$ cat config.mk
export PLATFORM = asap7
export DESIGN_NAME = sar_ctrl4
export DESIGN_NICKNAME = d
export VERILOG_FILES = /design/src/rtl/sar_pkg.sv /design/src/rtl/sar_settle_cnt.sv /design/src/rtl/sar_ctrl4.sv
export SDC_FILE = /design/constraint.sdc
export NUM_CORES = 1
export LEC_CHECK = 0
export ABC_AREA = 1
export BUFFER_PORTS_ARGS = -buffer_cell BUFx4_ASAP7_75t_R
export CORE_MARGIN = 1.2
export CORE_UTILIZATION = 30
export CORNER = TC
export CTS_CLUSTER_DIAMETER = 10
export DETAILED_ROUTE_END_ITERATION = 10
export HOLD_SLACK_MARGIN = 8.0
export SYNTH_ARGS = -nofsm -noshare
export SYNTH_HDL_FRONTEND = slang
export SYNTH_SLANG_ARGS = --single-unit
export TNS_END_PERCENT = 20
$ cat constraint.sdc
# times in ps, capacitances in fF
create_clock -name CLK -period 220 [get_ports CLK]
set_input_delay 44 -clock CLK [delete_from_list [all_inputs] [get_ports CLK]]
set_output_delay 44 -clock CLK [all_outputs]
set_load 1 [all_outputs]
$ cat src/rtl/sar_pkg.sv
// Shared types and defaults for the successive-approximation controller.
// Latency: none (declarations only).
// Backpressure: not applicable.
package sar_pkg;

  typedef enum logic [1:0] {
    IDLE   = 2'd0,
    TEST   = 2'd1,
    FINISH = 2'd2
  } sar_state_t;

  localparam int SAR_WIDTH  = 4;
  localparam int SAR_SETTLE = 0;
  localparam int SAR_CNT_W  = 3;

endpackage

$ cat src/rtl/sar_settle_cnt.sv
// Down-counter that holds each trial word for a programmable number of extra cycles.
// Latency: load/decrement take effect on the next clock; zero is combinational from the count.
// Backpressure: none; load has priority over decrement.
module sar_settle_cnt
  import sar_pkg::*;
#(
  parameter int CW = SAR_CNT_W
) (
  input  logic          clk,
  input  logic          rst_n,
  input  logic          load,
  input  logic [CW-1:0] load_val,
  input  logic          dec,
  output logic          zero
);

  logic [CW-1:0] cnt;

  // Reload at the start of each bit, otherwise count down toward the sample cycle.
  always_ff @(posedge clk or negedge rst_n) begin
    if (!rst_n) begin
      cnt <= '0;
    end else if (load) begin
      cnt <= load_val;
    end else if (dec && (cnt != '0)) begin
      cnt <= cnt - 1'b1;
    end
  end

  assign zero = (cnt == '0);

endmodule

$ cat src/rtl/sar_ctrl4.sv
// Successive-approximation controller driving an external unsigned >= comparator.
// Latency: DONE/RESULT appear WIDTH*(SETTLE+1)+1 cycles after the START edge.
// Backpressure: none; START is ignored while BUSY, so conversions never queue.
module sar_ctrl4
  import sar_pkg::*;
#(
  parameter int WIDTH  = SAR_WIDTH,
  parameter int SETTLE = SAR_SETTLE
) (
  input  logic             CLK,
  input  logic             RESETN,
  input  logic             START,
  input  logic             GE,
  output logic [WIDTH-1:0] TRIAL,
  output logic             BUSY,
  output logic             DONE,
  output logic [WIDTH-1:0] RESULT
);

  localparam logic [WIDTH-1:0]     MSB_ONLY = {1'b1, {(WIDTH-1){1'b0}}};
  localparam logic [SAR_CNT_W-1:0] SETTLE_V = SAR_CNT_W'(SETTLE);

  sar_state_t       state;
  logic [WIDTH-1:0] acc;
  logic [WIDTH-1:0] mask;
  logic             settle_load;
  logic             settle_dec;
  logic             settle_zero;
  logic             sample_now;

  // A bit is decided only once its settle window has expired.
  always_comb begin
    sample_now  = (state == TEST) && settle_zero;
    settle_load = ((state == IDLE) && START) || (sample_now && !mask[0]);
    settle_dec  = (state == TEST) && !settle_zero;
  end

  sar_settle_cnt #(
    .CW(SAR_CNT_W)
  ) u_settle (
    .clk      (CLK),
    .rst_n    (RESETN),
    .load     (settle_load),
    .load_val (SETTLE_V),
    .dec      (settle_dec),
    .zero     (settle_zero)
  );

  // Conversion sequencer: walks the mask from MSB to LSB, keeping bits the comparator accepts.
  always_ff @(posedge CLK or negedge RESETN) begin
    if (!RESETN) begin
      state  <= IDLE;
      acc    <= '0;
      mask   <= '0;
      BUSY   <= 1'b0;
      DONE   <= 1'b0;
      RESULT <= '0;
    end else begin
      case (state)
        IDLE: begin
          DONE <= 1'b0;
          if (START) begin
            acc   <= '0;
            mask  <= MSB_ONLY;
            BUSY  <= 1'b1;
            state <= TEST;
          end
        end
        TEST: begin
          if (sample_now) begin
            if (GE) begin
              acc <= acc | mask;
            end
            if (mask[0]) begin
              // RESULT takes the final bit directly so it is valid in the FINISH cycle with DONE.
              RESULT <= GE ? (acc | mask) : acc;
              DONE   <= 1'b1;
              state  <= FINISH;
            end else begin
              mask <= mask >> 1;
            end
          end
        end
        FINISH: begin
          DONE  <= 1'b0;
          BUSY  <= 1'b0;
          mask  <= '0;
          state <= IDLE;
        end
        default: begin
          DONE  <= 1'b0;
          BUSY  <= 1'b0;
          state <= IDLE;
        end
      endcase
    end
  end

  assign TRIAL = (state == TEST) ? (acc | mask) : '0;

endmodule

Yosys cells after proc, flatten, opt, wreduce, memory -nomap -nowiden

Cells that the tools add are included.

Register bits after elaboration: 19
Input port bits: 4
Output and inout port bits: 10
Word-level logic and storage cells: 58

Add/subtract/negate cells: 1
Equality and inequality tests: 6
Multiplexer cells: 20
Bitwise logic cells: 2
Reduce and logical (&&, ||, !) cells: 21

Operators with widths:

| kind                                              | number |
|---|---|
| 2-to-1 mux 4 bit                                  | 7 |
| one-hot mux 4 bit (3 select lines)                | 1 |
| AND reduction 3 bit                               | 4 |
| inequality test 2 bit (second input constant)     | 4 |
| one-hot mux 4 bit (2 select lines)                | 1 |
| 2-to-1 mux 2 bit                                  | 3 |
| 2-to-1 mux 3 bit                                  | 2 |
| nonzero test 3 bit                                | 2 |
| logical AND 1 bit                                 | 5 |
| 2-to-1 mux 1 bit                                  | 4 |
| bitwise OR 4 bit                                  | 1 |
| one-hot mux 2 bit (2 select lines)                | 1 |
| AND reduction 2 bit                               | 2 |
| AND reduction 4 bit                               | 1 |
| nonzero test 2 bit                                | 2 |
| zero test 3 bit                                   | 1 |
| subtractor 3 x 1 -> 3 bit (second input constant) | 1 |
| == test 2 x 1 -> 1 bit (second input constant)    | 1 |
| == test 2 bit (second input constant)             | 1 |
| zero test 1 bit                                   | 2 |
| zero test 2 bit                                   | 1 |
| one-hot mux 1 bit (2 select lines)                | 1 |
| logical OR 1 bit                                  | 1 |
| NOT 1 bit                                         | 1 |

Longest topological paths before layout

Gate-level depths: netlist of run 1.

Depth after elaboration: 6
Mapped depth: 6
Depth with buffers taken out: 6

Modules after synthesis

Synthesis of run 1 repeated with hierarchy kept, for this count alone.

Cell total of the unflattened synthesis: 119
Area total of the unflattened synthesis: 16.752 µm²

Modules (own cells, without submodules):

| module         | times used | cells each | area an instance (µm²) | sequential area each (µm²) |
|---|---|---|---|---|
| sar_ctrl4      | 1          | 94         | 13.589                 | 6.065 |
| sar_settle_cnt | 1          | 25         | 3.164                  | 1.137 |

Worst setup path after synthesis of run 1

Ideal clock, no wire load.

Path kind: register -> register
From: reg state[0]
To: reg acc[1]
Library setup time: 28.3 ps
Arrival time: 187.9 ps
Required time: 191.7 ps
Slack: 3.8 ps
Cell stages (with the launch flop): 6
Path buffers: 0
Clock period less this slack: 216.2 ps
Path through: DFFASRHQNx1 INVx2 NAND2x2 OAI21x1 NAND2x1 OAI21x1

Longest elaborated chain between the ends: 4
Elaborated cells between the ends (all ways): 8
Those cells by class: eq/ne: 3; mux: 1; reduce/logical: 4

RTL lines:

| what                                   | RTL line                         | RTL |
|---|---|---|
| from (decl)                            | sar_ctrl4.sv:23                  | `sar_state_t state;` |
| from (signal assigned)                 | sar_ctrl4.sv:52                  | `state <= IDLE;` |
| from (signal assigned)                 | sar_ctrl4.sv:66                  | `state <= TEST;` |
| from (signal assigned)                 | sar_ctrl4.sv:78                  | `state <= FINISH;` |
| == test 2 x 1 -> 1 bit                 | sar_ctrl4.sv:33, sar_ctrl4.sv:59 |  |
| logical AND 1 bit                      | sar_ctrl4.sv:33                  | `sample_now = (state == TEST) && settle_zero;` |
| inequality test 2 bit (no source line) | --                               |  |
| AND reduction 3 bit (no source line)   | --                               |  |
| to (signal assigned)                   | sar_ctrl4.sv:72                  | `acc <= acc \| mask;` |
| to (decl)                              | sar_ctrl4.sv:24                  | `logic [WIDTH-1:0] acc;` |

Parallel ways exist; a longest one is shown, timed or not.
A chain may end at the register's enable or synchronous reset.

Worst setup path in the final report of run 1

From: reg state[0]
To: out TRIAL[0]

Longest elaborated chain between the ends: 2

RTL lines:

| what                   | RTL line        | RTL |
|---|---|---|
| == test 2 x 1 -> 1 bit | sar_ctrl4.sv:99 | `assign TRIAL = (state == TEST) ? (acc \| mask) : '0;` |
| 2-to-1 mux 4 bit       | sar_ctrl4.sv:99 |  |
| to (decl)              | sar_ctrl4.sv:14 | `output logic [WIDTH-1:0] TRIAL,` |

No other way between the ends.

==> flow_summary.ini, run 1 <==
[logic_synthesis]
syn_area_um2 = 15.1
ys_warn_count = 1
syn_area_per_cell_um2 = 0.147
syn_inst = 103
synthFlopType = DFFASRHQNx1
synthTopCellsByArea = DFFASRHQNx1 48%, OAI21x1 12%, NAND2x1 9.3%
synth.distinct_cells = 17
synth_commonest_cells = 19 x DFFASRHQNx1, 17 x INVx1, 16 x NAND2x1
synth-seq-cells = 19
synth_area_leader_cell = DFFASRHQNx1
synth_top_area_share_pct = 47.6
yosysMostFrequentCell = DFFASRHQNx1
synth-seq-area-share_pct = 47.6
synthArstFlopShare_pct = 100

[floorplanning]
core_area_um2 = 47.4
placement_rows = 25
chipWidth_um = 9.50
fp.dieH_um = 9.50
die-area_um2 = 90.2
pin_count = 14
start_util_pct = 31.9

[outcome]
failed_checks = negative setup slack
status = finished, violations left

[power_and_ir_drop]
p_switching_w = 0.000222
p_leak_nw = 15.1
p_seq_share_pct = 29.5
combPwrFrac_pct = 58.3
ir_drop_uv = 4450
internal_power_w = 0.000308
p_per_area_mw_per_mm2 = 26200
p_clk_share_pct = 12.3
swShare_pct = 41.9

[sta]
whs_ps = 12.5
period_share_pct = 116
max_slew_margin_pct = 72.3
setup_ws_ps = -34.4
hold_viol = 0
setup_violations = 8
final-max-slew-violation-count = 0
skew_ps = 4.51
rsz0062_at_grt = yes
fmax_mhz = 3930
tightest_slew_ps = 88.8
finalCriticalPeriod_ps = 254

[setup_path]
crit_type = reg2out
r2r_setup_slack_ps = -8
crit_path_end_kind = primary output
arrival_ps = 210
cp-startpoint = state[0]
path_max_fanout = 6
critPathLaunchType = register
r2r-end = acc[3]
cp.required_ps = 176
rr_worst_depth = 6
setup.worst_path.end = TRIAL[0]
worstReg2RegStart = state[0]

[drt]
drtIter0Drc = 5
viasPerCell = 4.98
drc = 0
routed_wirelength_um = 257
routedWlPerCell_um = 1.29
ant_nets = 0
via_count = 995
first_pass_iters = 2

[place]
gp_congestion = 0.488
dp_hpwl_um = 210
port_buffers = 13

[clock_tree]
cts_buffers = 3
htreeDepth = 1
insertion_delay_ps = 47
clkSlewWorstSetupHoldPaths_ps = 35
cts_tree = done
clock_path_buffers = 2
cts_sinks = 19
cts-root-buf = BUFx2

[layout]
drive_above_1_share_pct = 30.0
n_antenna_cell = 0
area_delta_synth_final_pct = 34.2
postLayoutCoreUtil_pct = 42.8
fin_nets = 155

[global_route]
grt_pass1_wl_um = 450
first_global_vias = 977
grt_max_degree = 20
grt_overflow = 0
grtUsageTotal_pct = 4.01

[run]
timing.max_cap.violations = 0

[hold_path]
hp-class = in2async
-- per-layer routing --
layer / vias to the layer above / GRT usage [%] / routed length (µm)
M1: 393 / - / -
M2: 556 / 8.40 / 103
M6: 0 / 0 / 0
M4: 13 / 1.83 / 13
M7: - / 0 / 0
M3: 33 / 7.88 / 128
M5: 0 / 1.42 / 11
-- worst max-delay path, cell delays in order (launching register included) --
cell and delay (ps):
DFFASRHQNx1 69, INVx2 15, NAND2x2 20, INVx3 16, AO21x1 25, BUFx4f 18
-- cell usage in the layout, fill, tap and decap left out, drive strengths merged --
cell type	n
XNOR2	1
OAI21	15
AO21	2
AND2	1
OA21	5
AOI21	7
BUF	32
NAND3	4
TIEHI	19
NOR2	9
NAND2	17
INV	19
DFFASRHQN	19
-- cells by family after synthesis --
group                     count (synthesis)  synth area share, %
and+or+nand+nor                          31                 21.4
buffers and inverters                    22                 8.10
DFF                                      19                 47.6
other                                     1                0.289
xor gates and xnor gates                  1                 1.06
AOI/OAI and AO/OA                        29                 21.5
-- state kept, by name, summed over array words and instances (netlist names) --
register / count
RESULT: 4
acc: 4
mask: 4
u_settle.cnt: 3
state: 2
BUSY: 1
DONE: 1
-- worst min path at each step --
| stage | end | cells after the start |
|---|---|---|
| global route | RESULT[3] | 2 |
| detailed placement | acc[2] | 1 |
| CTS | RESULT[1] | 2 |
| global placement | acc[1] | 1 |
| finish | state[0] | 2 |
| floorplan | BUSY | 0 |
-- power groups by stage --
stage	Clock [W]	Combinational (W)	Sequential (W)
2_1_floorplan	0	0.000196	0.000152
3_3_place_gp	0	0.000271	0.000158
3_5_place_dp	0	0.000274	0.000159
4_1_cts	0.0000669	0.000307	0.000157
5_1_grt	0.0000696	0.000328	0.000159
6_report	0.0000651	0.000309	0.000156
-- stage by stage --
stage	setup WS (ps)	cell area, µm²	TNS [ps]	std cells	total power (W)
global placement	5.35	19.1	0	190	0.000429
detailed placement	1.86	19.1	0	190	0.000433
global route	-45.8	20.3	-251	200	0.000556
finish	-34.4	20.3	-154	200	0.000531
CTS	-37.8	20.2	-162	199	0.000531
floorplan	3.83	15.9	0	121	0.000348
-- cell type report --
class | instances | area, µm²
Tap cell | 50 | 1.46
Clock buffer | 4 | 0.423
Sequential cell | 19 | 7.20
Tie cell | 19 | 0.831
Inverter | 19 | 0.875
Timing Repair Buffer | 28 | 2.80
Fill cell | 257 | 27.1
Multi-Input combinational cell | 61 | 6.71
-- what timing repair did --
item	CTS	global route
pin swaps	5	3
hold buffers	1	0
endpoints found under the setup margin	4	15
gates resized for setup	9	1
setup buffers	4	1
hold endpoints to repair	19	0
No activity file was read; power rests on OpenSTA's default activity.
==> run 2, diff against run 1 <==
--- a/config.mk
+++ b/config.mk
@@ -6,12 +6,12 @@
 export NUM_CORES = 1
 export LEC_CHECK = 0
 export ABC_AREA = 1
-export BUFFER_PORTS_ARGS = -buffer_cell BUFx4_ASAP7_75t_R
 export CORE_MARGIN = 1.2
 export CORE_UTILIZATION = 30
 export CORNER = TC
 export CTS_CLUSTER_DIAMETER = 10
 export DETAILED_ROUTE_END_ITERATION = 10
+export DONT_BUFFER_PORTS = 1
 export HOLD_SLACK_MARGIN = 8.0
 export SYNTH_ARGS = -nofsm -noshare
 export SYNTH_HDL_FRONTEND = slang
==> flow_summary.ini, run 2 (synthesis gave the netlist of run 1 again) <==
[outcome]
status = finished, violations left
failed_checks = negative setup slack

[setup_path]
arrival_ps = 194
crit_family = flip-flops
slowest_stage = DFFASRHQNx1
crit_buf_inv = 0
crit_path_end_kind = primary output
rr_worst_depth = 7
path_max_fanout = 4
path_cells = NAND2x2 > NOR2x2 > AO21x1
worstReg2RegStart = state[1]
cp.required_ps = 176
r2r-end = mask[2]
crit_type = reg2out
slowest_delay_ps = 74
critPathLaunchType = register
r2r_setup_slack_ps = -10

[floorplanning]
pin_count = 14
fp.dieH_um = 9.50
die-area_um2 = 90.2
start_util_pct = 31.9
core_area_um2 = 47.4
placement_rows = 25
chipWidth_um = 9.50

[layout]
ff_latch_area_um2 = 7.20
drive_above_1_share_pct = 27.1
final_cell_mix = 19 x DFFASRHQNx1, 19 x TIEHIx1, 19 x BUFx3, 17 x INVx1, 16 x NAND2x1
design_area_um2 = 19.4
area_delta_synth_final_pct = 28.6
largestRegisters = RESULT x4, acc x4, mask x4
n_antenna_cell = 0
fin_nets = 149
fillCellCount = 238
multi_input_area_um2 = 6.78

[sta]
period_share_pct = 108
final-max-slew-violation-count = 0
tightest_slew_ps = 88.6
max_slew_margin_pct = 72.3
tns_ps = -109
rsz0062_at_grt = yes
setup_ws_ps = -18.4
skew_ps = 4.14
fmax_mhz = 4190
hold_viol = 0
setup_violations = 11
finalCriticalPeriod_ps = 238

[global_route]
grt_max_degree = 20
grt_pass1_wl_um = 456
first_global_vias = 955
grt_overflow = 0
grtUsageTotal_pct = 4.02

[place]
gp_congestion = 0.505
dpl_cell_area_um2 = 17.7
dp_hpwl_um = 205
port_buffers = 0

[drt]
routedWlPerCell_um = 1.37
wl_m2_um = 99
drc = 0
drtIter0Drc = 5
via_count = 972
topRoutingLayerUsed = M5
viasPerCell = 5.01
wl_m4_um = 22
routed_wirelength_um = 266
route.m3.wl_um = 134
ant_nets = 0
first_pass_iters = 2

[hold_path]
hp-class = in2reg
hold_depth = 4
worstHoldStart = GE
holdPathEnd = acc[3]

[clock_tree]
htreeDepth = 1
insertion_delay_ps = 46
clock_path_buffers = 2
cts_tree = done
cts_buffers = 3
cts-root-buf = BUFx2
clkSlewWorstSetupHoldPaths_ps = 34
cts_sinks = 19

[power_and_ir_drop]
p_leak_nw = 13.5
p_per_area_mw_per_mm2 = 25400
ir_drop_uv = 6060

[run]
timing.max_cap.violations = 0
run 2: metrics by stage:
step | std cells | util (%) | hold WS [ps] | power, W | setup slack [ps]
4_1_cts | 190 | 40.0 | 15.8 | 0.000481 | -19.0
5_1_grt | 194 | 41.0 | 15.9 | 0.000519 | -29.2
3_5_place_dp | 176 | 37.4 | 23.2 | 0.000385 | 6.59
2_1_floorplan | 121 | - | 22.8 | 0.000348 | 3.83
3_3_place_gp | 176 | 37.4 | 23.2 | 0.000382 | 12.2
6_report | 194 | 41.0 | 17.2 | 0.000495 | -18.4
run 2: how the worst max path moves through the flow:
stage	startpoint	endpoint	slack, ps	depth (start not counted)
after floorplan	state[0]	acc[1]	4	5
after global placement	state[0]	mask[0]	12	6
after detailed placement	state[0]	mask[2]	7	6
after CTS	state[0]	TRIAL[0]	-19	4
after global routing	state[0]	TRIAL[0]	-29	4
final	state[1]	TRIAL[0]	-18	3
run 2: worst register-to-register path: stages (launching register included):
cell	delay (ps)
DFFASRHQNx1	74
NAND2x2	30
INVx3	16
BUFx3	22
BUFx3	20
AOI21x1	22
OAI21x1	15
NAND2x1	14
run 2: area by class of cell:
class	instances	area share, %
inverter	19	4.50
tap	50	7.50
timing repair buffer	22	9.67
multi-input combinational	61	34.9
sequential	19	37.0
clock buffer	4	2.17
tie	19	4.27
run 2: per-layer routing:
layer	global-route usage (%)	vias up
M7	0	-
M6	0	0
M5	0.807	0
M4	1.83	11
M3	8.48	46
M2	8.31	535
M1	-	380
run 2: power by group:
part	total, W	switching [W]	internal [W]
clock network	0.0000651	0.0000320	0.0000331
registers	0.000157	0.0000250	0.000132
logic	0.000273	0.000161	0.000112
total	0.000495	0.000218	0.000277
run 2: repair_timing:
item	CTS	global route
hold buffers	3	0
resized for setup	1	1
setup buffers	7	4
hold endpoints to repair	20	0
gates cloned	0	0
endpoints found under the setup margin	4	11
pin swaps	5	2
==> run 3, diff against run 2 <==
--- a/config.mk
+++ b/config.mk
@@ -7,7 +7,7 @@
 export LEC_CHECK = 0
 export ABC_AREA = 1
 export CORE_MARGIN = 1.2
-export CORE_UTILIZATION = 30
+export CORE_UTILIZATION = 45
 export CORNER = TC
 export CTS_CLUSTER_DIAMETER = 10
 export DETAILED_ROUTE_END_ITERATION = 10
==> flow_summary.ini, run 3 (synthesis gave the netlist of run 1 again) <==
[global_route]
grt_use_m4_pct = 1.77
grt_pass1_wl_um = 420
grtUsageTotal_pct = 4.86
m2_usage_pct = 10.9
grt-busiest-layer = M2
grt_max_degree = 20
first_global_vias = 930
grt_overflow = 0
m3_usage_pct = 9.39

[setup_path]
r2r_setup_slack_ps = -3
path_max_fanout = 7
arrival_ps = 193
critPathLaunchType = register
cp-startpoint = state[0]
crit_path_end_kind = primary output
rr_worst_depth = 6
worstReg2RegStart = state[0]
r2r-end = acc[3]
crit_type = reg2out
cp.required_ps = 176

[sta]
whs_ps = 18.8
hold_viol = 0
finalCriticalPeriod_ps = 237
fmax_mhz = 4220
setup_violations = 8
tns_ps = -75.9
rsz0062_at_grt = yes
tightest_slew_ps = 87.0
period_share_pct = 108
final-max-slew-violation-count = 0
setup_ws_ps = -17.0
skew_ps = 3.76
max_slew_margin_pct = 72.8

[run]
timing.max_cap.violations = 0

[layout]
drive_above_1_share_pct = 26.2
fillCellCount = 172
final_cell_mix = 19 x DFFASRHQNx1, 19 x TIEHIx1, 17 x INVx1, 16 x NAND2x1
area_delta_synth_final_pct = 24.9
postLayoutCoreUtil_pct = 61.1
multi_input_area_um2 = 6.84
ff_latch_area_um2 = 7.20
largestRegisters = RESULT x4, acc x4, mask x4
design_area_um2 = 18.9
n_antenna_cell = 0
fin_nets = 146

[hold_path]
hp-class = in2reg
worstHoldStart = GE
hold_depth = 4
holdPathEnd = RESULT[1]

[floorplanning]
start_util_pct = 48.9
fp.dieH_um = 8.20
chipWidth_um = 8.20
die-area_um2 = 67.2
pin_count = 14
placement_rows = 20
core_area_um2 = 30.9

[power_and_ir_drop]
p_leak_nw = 12.9
p_per_area_mw_per_mm2 = 25300
ir_drop_uv = 12900

[drt]
first_pass_iters = 2
drtIter0Drc = 8
routed_wirelength_um = 240
ant_nets = 0
drc = 0
viasPerCell = 5.14
routedWlPerCell_um = 1.33
via_count = 931

[place]
port_buffers = 0
dpl_cell_area_um2 = 17.3
dp_slack_ps = 3.01
gp_congestion = 0.454
dp_hpwl_um = 185

[clock_tree]
insertion_delay_ps = 45
clock_path_buffers = 2
cts_sinks = 19
cts_tree = done
htreeDepth = 1
cts-root-buf = BUFx2
cts_buffers = 3
clkSlewWorstSetupHoldPaths_ps = 32

[outcome]
failed_checks = negative setup slack
status = finished, violations left
[run 3: cell types whose count changed in the layout (fill, tap and decap cells not counted), sizes merged]
cell  change
BUF       -3
[run 3: report_power, final]
part	internal, W	switching [W]
Combinational	0.000113	0.000159
Clock	0.0000186	0.0000304
Sequential	0.000132	0.0000247
[run 3: layout make-up]
class / count / area share (%)
inverter: 19 / 4.63
tie: 19 / 4.40
sequential: 19 / 38.1
timing repair buffer: 19 / 8.88
tap: 40 / 6.18
multi-input combinational: 61 / 36.2
clock buffer: 4 / 1.54
[run 3: timing repair]
item	in CTS	in global routing
resized for setup	3	2
pin swaps	6	3
setup buffers	8	1
gates cloned	0	0
hold buffers	3	0
endpoints found under the setup margin	5	14
endpoints found under the hold margin	21	0
[run 3: worst max path at each step]
stage	cells past startpoint	endpoint
detailed placement	5	mask[3]
finish	4	TRIAL[3]
CTS	4	TRIAL[0]
global route	4	TRIAL[0]
floorplan	5	acc[1]
global placement	5	acc[0]
[run 3: stage by stage]
step / power [W] / instances
4_1_cts: 0.000473 / 180
5_1_grt: 0.000502 / 181
2_1_floorplan: 0.000348 / 121
6_report: 0.000477 / 181
3_3_place_gp: 0.000380 / 165
3_5_place_dp: 0.000381 / 165
[run 3: metal layers]
| metal | share of wire (%) | routed length, µm |
|---|---|---|
| M2 | 42 | 100 |
| M3 | 47 | 112 |
| M4 | 6.3 | 15 |
| M5 | 4.6 | 11 |
| M6 | 0 | 0 |
| M7 | 0 | 0 |
[run 3: critical path, cell delays in order, from the launching register on]
cell and delay [ps]:
DFFASRHQNx1 69, INVx2 17, NAND2x2 17, INVx3 18, OA21x2 26
